<file path="config.mk">
export PLATFORM = asap7
export DESIGN_NAME = sw_debounce
export DESIGN_NICKNAME = d
export VERILOG_FILES = /design/src/rtl/sw_debounce.sv
export SDC_FILE = /design/constraint.sdc
export NUM_CORES = 1
export LEC_CHECK = 0
export CAP_MARGIN = 20
export CORE_MARGIN = 1
export CORE_UTILIZATION = 45
export CORNER = TC
export CTS_CLUSTER_SIZE = 20
export DETAILED_ROUTE_END_ITERATION = 8
export DONT_BUFFER_PORTS = 1
export MAX_ROUTING_LAYER = M5
export SETUP_SLACK_MARGIN = 5.0
export SLEW_MARGIN = 20
export SYNTH_ARGS = -nofsm -noshare
export SYNTH_HDL_FRONTEND = slang
export SYNTH_SLANG_ARGS = --single-unit
</file>
<file path="constraint.sdc">
# times in ps, capacitances in fF
create_clock -name i_clk -period 1472 [get_ports i_clk]
set_input_delay 368 -clock i_clk [delete_from_list [all_inputs] [get_ports i_clk]]
set_output_delay 368 -clock i_clk [all_outputs]
set_load 5 [all_outputs]
</file>
<file path="src/rtl/sw_debounce.sv">
// sw_debounce
//   Conditions a bank of raw board switches into clean levels for the core.
//   Each bit is brought into the clock domain through a two-flop
//   synchronizer. On every sample tick the synchronized value is compared
//   against the accepted level. A new level is taken only after STABLE_CNT
//   consecutive ticks that all disagree with the current level.
//
// Parameters
//   WIDTH       number of switch bits conditioned
//   TICK_DIV    clock cycles per sample tick (>= 1)
//   STABLE_CNT  consecutive disagreeing ticks needed to accept a level (>= 1)
//
// Ports
//   i_clk          clock, rising edge active
//   i_reset        asynchronous active-high reset
//   i_sw_raw       raw asynchronous switch inputs
//   o_sw           debounced level (drives the core's i_io_sw)
//   o_rise         one-cycle pulse per bit on an accepted 0->1 change
//   o_fall         one-cycle pulse per bit on an accepted 1->0 change
//   o_tick         sample strobe, high one cycle in every TICK_DIV
//   o_evt_pending  sticky flag, set by any rise/fall pulse
//   i_evt_clr      clears o_evt_pending (a simultaneous set wins)
module sw_debounce #(
    parameter int WIDTH      = 32,
    parameter int TICK_DIV   = 50000,
    parameter int STABLE_CNT = 4
) (
    input  logic             i_clk,
    input  logic             i_reset,
    input  logic [WIDTH-1:0] i_sw_raw,
    output logic [WIDTH-1:0] o_sw,
    output logic [WIDTH-1:0] o_rise,
    output logic [WIDTH-1:0] o_fall,
    output logic             o_tick,
    output logic             o_evt_pending,
    input  logic             i_evt_clr
);

    localparam int PW = (TICK_DIV > 1) ? $clog2(TICK_DIV) : 1;
    localparam int CW = $clog2(STABLE_CNT) + 1;
    localparam logic [PW-1:0] PRE_LAST = PW'(TICK_DIV - 1);
    localparam logic [CW-1:0] CNT_LAST = CW'(STABLE_CNT - 1);

    logic [WIDTH-1:0]         r_sync1;
    logic [WIDTH-1:0]         r_sync2;
    logic [PW-1:0]            r_pre;
    logic [WIDTH-1:0][CW-1:0] r_cnt;
    logic [WIDTH-1:0]         r_sw;
    logic [WIDTH-1:0]         r_rise;
    logic [WIDTH-1:0]         r_fall;
    logic                     r_evt;

    logic                     w_tick;
    logic [WIDTH-1:0][CW-1:0] w_cnt_nxt;
    logic [WIDTH-1:0]         w_sw_nxt;
    logic [WIDTH-1:0]         w_rise_nxt;
    logic [WIDTH-1:0]         w_fall_nxt;

    // The compare alone would be true during reset when TICK_DIV = 1, so the
    // strobe is additionally held low while reset is asserted.
    assign w_tick = (r_pre == PRE_LAST) && !i_reset;

    // Two-flop synchronizer for the raw switch inputs.
    always_ff @(posedge i_clk or posedge i_reset) begin
        if (i_reset) begin
            r_sync1 <= '0;
            r_sync2 <= '0;
        end else begin
            r_sync1 <= i_sw_raw;
            r_sync2 <= r_sync1;
        end
    end

    // Prescaler counting 0..TICK_DIV-1 and wrapping.
    always_ff @(posedge i_clk or posedge i_reset) begin
        if (i_reset) begin
            r_pre <= '0;
        end else if (r_pre == PRE_LAST) begin
            r_pre <= '0;
        end else begin
            r_pre <= r_pre + PW'(1);
        end
    end

    // Per-bit qualification: next counter, level and edge pulses.
    always_comb begin
        w_cnt_nxt  = r_cnt;
        w_sw_nxt   = r_sw;
        w_rise_nxt = '0;
        w_fall_nxt = '0;
        if (w_tick) begin
            for (int i = 0; i < WIDTH; i++) begin
                if (r_sync2[i] == r_sw[i]) begin
                    // Any agreeing tick restarts qualification.
                    w_cnt_nxt[i] = '0;
                end else if (r_cnt[i] == CNT_LAST) begin
                    // Pulses are registered together with the level so they
                    // appear in exactly the first cycle of the new value.
                    w_cnt_nxt[i]  = '0;
                    w_sw_nxt[i]   = r_sync2[i];
                    w_rise_nxt[i] = r_sync2[i];
                    w_fall_nxt[i] = !r_sync2[i];
                end else begin
                    w_cnt_nxt[i] = r_cnt[i] + CW'(1);
                end
            end
        end else begin
            w_cnt_nxt = r_cnt;
        end
    end

    // Registered counters, accepted level and edge pulses.
    always_ff @(posedge i_clk or posedge i_reset) begin
        if (i_reset) begin
            r_cnt  <= '0;
            r_sw   <= '0;
            r_rise <= '0;
            r_fall <= '0;
        end else begin
            r_cnt  <= w_cnt_nxt;
            r_sw   <= w_sw_nxt;
            r_rise <= w_rise_nxt;
            r_fall <= w_fall_nxt;
        end
    end

    // Sticky event flag; a visible pulse takes priority over a clear.
    always_ff @(posedge i_clk or posedge i_reset) begin
        if (i_reset) begin
            r_evt <= 1'b0;
        end else if ((|r_rise) || (|r_fall)) begin
            r_evt <= 1'b1;
        end else if (i_evt_clr) begin
            r_evt <= 1'b0;
        end else begin
            r_evt <= r_evt;
        end
    end

    assign o_sw          = r_sw;
    assign o_rise        = r_rise;
    assign o_fall        = r_fall;
    assign o_tick        = w_tick;
    assign o_evt_pending = r_evt;

endmodule

</file>
==> run_results.csv, run 1 <==
group,metric,value,unit
grt,grt_pass1_vias,10900,
floorplanning,coreArea,401,µm²
floorplanning,dieArea,490,µm²
drt,first_pass_iters,4,
pwr,p_leak,131,nW
timing,timing.fmax,1.08,GHz
final_layout,multi_input_area,62.8,µm²
worst_setup_path,start_kind,"primary input",
drt,vias,12500,
worst_setup_path,max_stage_delay,114,ps
clocking,cts.sinks,273,
clocking,cts_max_level,2,
timing,finalSetupViolCount,0,
place,placedCellCount,1563,
pwr,finalPower,0.000341,W
worst_setup_path,worstPathCellList,"OR5x2 > INVx1",
floorplanning,start_util,45.5,%
grt,grt_use_m2,22.9,%
job,cap_violations,0,
floorplanning,die_h,22.1,µm
yosys,avgSynthCellArea,0.154,µm²
yosys,synthCells,1189,
drt,viasPerCell,7.72,
final_layout,post-route-util,51.0,%
grt,grt_max_degree,134,
worst_setup_path,arrival,558,ps
floorplanning,die_w,22.1,µm
grt,grt_pass1_wl,5980,µm
grt,gr-total-overflow,0,
final_layout,area_growth,12.2,%
timing,finClkSkew,6.43,ps
final_layout,fill_cells,2079,
timing,finalSetupTns,0,ps
final_layout,layout-drive-gt1-share,17.7,%
yosys,ys_types,31,
clocking,cts_tree,"built",
worst_setup_path,crit_required,1104,ps
final_layout,layoutNonFillerInstCount,1621,
grt,grt.busiest_layer,"M2",
floorplanning,io_pins,133,
clocking,clk_path_buf_depth,3,
yosys,ys_ff_latch,273,
drt,route.detailed.drc,0,
timing,min_period,926,ps
place,portBuffers,0,
worst_setup_path,criticalPathCategory,"primary input to output port",
place,place.gp.congestion,0.606,
timing,worst_pin_slew,244,ps
timing,fin_crit_sh,62.9,%
worst_setup_path,critPathTopFamily,"simple AND/OR/NAND/NOR gates",
yosys,yosysSeqAreaShare,56.7,%
clocking,clk_latency,96,ps
clocking,cts_buffers,34,
clocking,cts_resized,0,
final_layout,fin_nets,1488,
clocking,cts_root_buf,"BUFx4",
place,dp_hpwl,2470,µm
final_layout,num_antenna_cells,0,
final_layout,mostFrequentLayoutCells,"273 x DFFASRHQNx1, 273 x TIEHIx1, 265 x INVx1, 129 x AND3x1, 98 x OA21x2",
worst_setup_path,cp-end-kind,"output port",
drt,wl_per_cell,2.44,µm
drt,ant_nets,0,
worst_setup_path,critPathMaxFanout,45,
drt,drtIter0Drc,283,
timing,relSlewSlack,23.6,%
floorplanning,row_count,74,
grt,grt_util_m4,3.08,%
timing,hold_viol_final,0,
pwr,power_density,1660,nW/µm²
min_path,hp-class,"flip-flop to flip-flop",
grt,use_m3,19.0,%
yosys,synthesis.area,183,µm²
grt,grt.total_usage,12.6,%
clocking,hold_buffers,0,
run_status,status,"completed",
yosys,yosysWarnings,1,
clocking,postCtsSetupRepairBufs,0,
pwr,peakVddDrop,0.000728,V
worst_setup_path,slowest_stage,"OR5x2",
drt,routed_wl,3950,µm
timing,rsz0062_at_grt,"no",
timing,slew_viol_final,0,
timing,holdWs,44.4,ps
clocking,clk_pin_slew,14,ps
worst_setup_path,worst-path-buf-inv,1,
final_layout,seq_area,103,µm²
==> power breakdown <==
part	total, W	switching [W]	internal [W]
clock network	0.000185	0.0000757	0.000110
logic	0.0000192	0.0000137	0.00000540
registers	0.000136	0.00000174	0.000134
==> sequential cells by signal, indices dropped and copies added, names as in the netlist <==
register / flops
o_evt_pending: 1
o_fall: 32
o_rise: 32
o_sw: 32
r_cnt: 96
r_pre: 16
r_sync1: 32
r_sync2: 32
==> layout make-up <==
type | count | share of cell area, %
clock buffers | 56 | 4.22
inverters | 266 | 5.70
multi-input cells | 591 | 30.7
flip-flops and latches | 273 | 50.5
well taps | 148 | 2.11
tie cells | 273 | 5.83
repair buffers | 14 | 0.968
==> metal layers <==
| metal | routed length (µm) | part of all wire [%] |
|---|---|---|
| M2 | 1450 | 37 |
| M3 | 1940 | 49 |
| M4 | 409 | 10 |
| M5 | 148 | 3.7 |
| M6 | 0 | 0 |
| M7 | 0 | 0 |
==> worst paths after layout <==
path                                to  cells past startpoint        start  slack [ps]
setup reg to reg             o_rise[6]                      5    r_pre[12]        1029
min in group asynchronous    r_cnt[18]                      1      i_reset         268
setup / recovery                o_tick                      2      i_reset         546
hold reg to reg            r_sync2[13]                      1  r_sync1[13]          44
hold / removal             r_sync2[13]                      1  r_sync1[13]          44
max in group asynchronous   o_rise[25]                      4      i_reset        1017
==> per-stage QoR <==
| stage | setup slack (ps) | cell area [µm²] |
|---|---|---|
| 2_1_floorplan | 451 | 194 |
| 3_3_place_gp | 541 | 195 |
| 3_5_place_dp | 540 | 195 |
| 4_1_cts | 541 | 204 |
| 5_1_grt | 534 | 205 |
| 6_report | 546 | 205 |
==> worst register-to-register path, delay by kind of cell (launching register included) <==
family,cells,stage delay (ps)
simple gates,4,267
buf+inv,1,80
flops,1,74
==> synth_stat cells <==
cell / instances / area [µm²]
TIEHIx1: 1 / 0.0437
OAI21x1: 4 / 0.467
OA211x2: 1 / 0.117
OR3x1: 9 / 0.787
AND2x2: 43 / 3.76
NOR3x2: 1 / 0.292
BUFx3: 6 / 0.525
OR3x2: 1 / 0.102
NAND3x1: 1 / 0.160
INVx1: 266 / 11.6
OR4x1: 35 / 3.57
AO32x1: 4 / 0.467
AO221x1: 28 / 4.08
OR5x1: 37 / 4.32
BUFx6f: 4 / 0.583
NOR2x1: 3 / 0.262
XOR2x2: 35 / 5.61
XNOR2x2: 4 / 0.642
NAND2x1: 5 / 0.437
BUFx2: 48 / 3.50
AND4x1: 41 / 4.18
NOR3x1: 2 / 0.321
AO21x1: 32 / 2.80
AO31x2: 1 / 0.233
OA21x2: 98 / 10.0
OR2x4: 1 / 0.117
DFFASRHQNx1: 273 / 103
AND3x1: 129 / 11.3
OR5x2: 2 / 0.262
OR2x2: 3 / 0.262
AND5x1: 71 / 8.28
==> kinds of logic (layout without fill, tap and decap cells) <==
family | Yosys count | after routing | share of synthesized area [%]
AOI/OAI and AO/OA | 168 | 168 | 9.95
xor gates and xnor gates | 39 | 39 | 3.43
buffers and inverters | 324 | 336 | 8.89
DFF | 273 | 273 | 56.7
other | 1 | 273 | 0.0240
and+or+nand+nor | 384 | 384 | 21.0
(Power assumes the default switching activity.)
==> run 2: changes to the inputs <==
==> constraint.sdc (replaced) <==
# times in ps, capacitances in fF
create_clock -name i_clk -period 860 [get_ports i_clk]
set_input_delay 215 -clock i_clk [delete_from_list [all_inputs] [get_ports i_clk]]
set_output_delay 215 -clock i_clk [all_outputs]
set_load 5 [all_outputs]
==> run 2 against run 1 <==
Net effect: die area stayed put; critical path depth is 1 higher; critical path type is now flip-flop to output port; largest power group unchanged; sequential cell count stayed put; highest routed layer unchanged; power is 71% higher; utilization hardly changed; via count is 0.37% lower; global-route usage is 0.19 points higher; critical endpoint unchanged; count of clock-buffer cells in the layout stayed put.
==> run_results.csv, run 2 (synthesis gave the netlist of run 1 again) <==
group,metric,value,unit
pwr,p_leak,132,nW
clocking,clk_latency,98,ps
drt,viasPerCell,7.68,
clocking,cts_root_buf,"BUFx4",
clocking,clk_path_buf_depth,3,
drt,ant_nets,0,
final_layout,num_antenna_cells,0,
place,dp_hpwl,2490,µm
pwr,clkPwrFrac,54.6,%
worst_setup_path,cp-end-kind,"output port",
pwr,pwr-share-seq,39.9,%
run_status,status,"completed",
timing,timing.fmax,1.81,GHz
clocking,clk_pin_slew,15,ps
place,place.gp.congestion,0.609,
final_layout,area_growth,12.2,%
place,post_dp_cell_area,196,µm²
drt,wl_per_cell,2.47,µm
grt,grt.busiest_layer,"M2",
floorplanning,start_util,45.5,%
timing,min_period,553,ps
floorplanning,row_count,74,
floorplanning,dieArea,490,µm²
timing,relSlewSlack,16.3,%
floorplanning,coreArea,401,µm²
timing,finClkSkew,6.97,ps
timing,finalSetupTns,0,ps
clocking,postCtsSetupRepairBufs,0,
timing,fin_crit_sh,64.4,%
final_layout,fill_cells,2078,
pwr,power_density,2840,nW/µm²
clocking,cts_max_level,2,
timing,finalSetupViolCount,0,
final_layout,mostFrequentLayoutCells,"273 x DFFASRHQNx1, 273 x TIEHIx1, 265 x INVx1, 129 x AND3x1, 98 x OA21x2",
pwr,p_sw,0.000160,W
min_path,hp-class,"flip-flop to flip-flop",
place,place_ws,336,ps
drt,vias,12500,
timing,worst_slack,307,ps
final_layout,fin_nets,1489,
clocking,cts_tree,"built",
final_layout,layout-drive-gt1-share,17.9,%
pwr,swShare,27.4,%
clocking,cts_buffers,35,
floorplanning,die_h,22.1,µm
drt,route.detailed.drc,0,
worst_setup_path,start_kind,"flip-flop",
grt,grt_util_m4,3.19,%
grt,gr-total-overflow,0,
pwr,p_int,0.000423,W
worst_setup_path,critPathMaxFanout,8,
timing,slew_viol_final,0,
timing,worst_pin_slew,268,ps
floorplanning,io_pins,133,
timing,hold_viol_final,0,
drt,drtIter0Drc,437,
worst_setup_path,crit_required,645,ps
clocking,cts.sinks,273,
final_layout,fin_area,205,µm²
floorplanning,die_w,22.1,µm
pwr,power_frac_comb,5.5,%
timing,rsz0062_at_grt,"no",
drt,first_pass_iters,4,
pwr,finalPower,0.000583,W
worst_setup_path,criticalPathCategory,"flip-flop to output port",
final_layout,largest_reg_flops,96,
grt,use_m3,18.6,%
clocking,cts_resized,0,
grt,grt.total_usage,12.8,%
clocking,hold_buffers,0,
drt,routed_wl,4010,µm
final_layout,top_register,"r_cnt",
pwr,peakVddDrop,0.00107,V
grt,grt_max_degree,93,
worst_setup_path,arrival,338,ps
grt,grt_pass1_wl,6030,µm
grt,grt_pass1_vias,10900,
place,portBuffers,0,
job,cap_violations,0,
grt,grt_use_m2,24.1,%
==> run 2: per-stage QoR <==
step | utilization, % | instances | hold slack (ps)
floorplan | - | 1461 | 46.6
global placement | 48.7 | 1563 | 47.0
detailed placement | 48.7 | 1563 | 47.3
CTS | 50.9 | 1622 | 44.7
global route | 51.1 | 1624 | 45.4
finish | 51.1 | 1624 | 44.5
==> run 2: metal layers <==
metal | share of wire [%] | wire (µm) | vias to the layer above
M1 | - | - | 4377
M2 | 38 | 1530 | 7175
M3 | 47 | 1900 | 769
M4 | 10 | 415 | 149
M5 | 4.2 | 168 | 0
M6 | 0 | 0 | 0
M7 | 0 | 0 | -
==> run 2: power by group through the flow <==
stage	combinational [W]	sequential, W	clock [W]
finish	0.0000319	0.000233	0.000318
CTS	0.0000316	0.000233	0.000324
global route	0.0000345	0.000233	0.000337
detailed placement	0.0000315	0.000238	0
floorplan	0.0000294	0.000238	0
global placement	0.0000315	0.000238	0
==> run 2: worst max-delay path, cell delays in order (launching register included) <==
cell and delay, ps:
DFFASRHQNx1 77, OR4x1 69, OR5x2 63, INVx1 31
==> run 2: path summary, 6_finish.rpt <==
kind	start	end	slack (ps)	depth (start not counted)
worst max-delay path	r_pre[0]	o_tick	307	3
worst min-delay path	r_sync1[13]	r_sync2[13]	44	1
worst max register to register	r_pre[12]	o_rise[26]	422	5
worst min register to register	r_sync1[13]	r_sync2[13]	44	1
max in group asynchronous	i_reset	r_sync1[16]	525	2
min in group asynchronous	i_reset	r_cnt[81]	136	1
==> run 2: layout make-up <==
class	count	area [µm²]	share of cell area [%]
Sequential cell	273	103	50.5
Multi-Input combinational cell	591	62.8	30.7
Tie cell	273	11.9	5.83
Inverter	266	11.7	5.70
Clock buffer	56	8.47	4.13
Tap cell	148	4.32	2.11
Timing Repair Buffer	14	1.98	0.968
Clock inverter	3	0.219	0.107
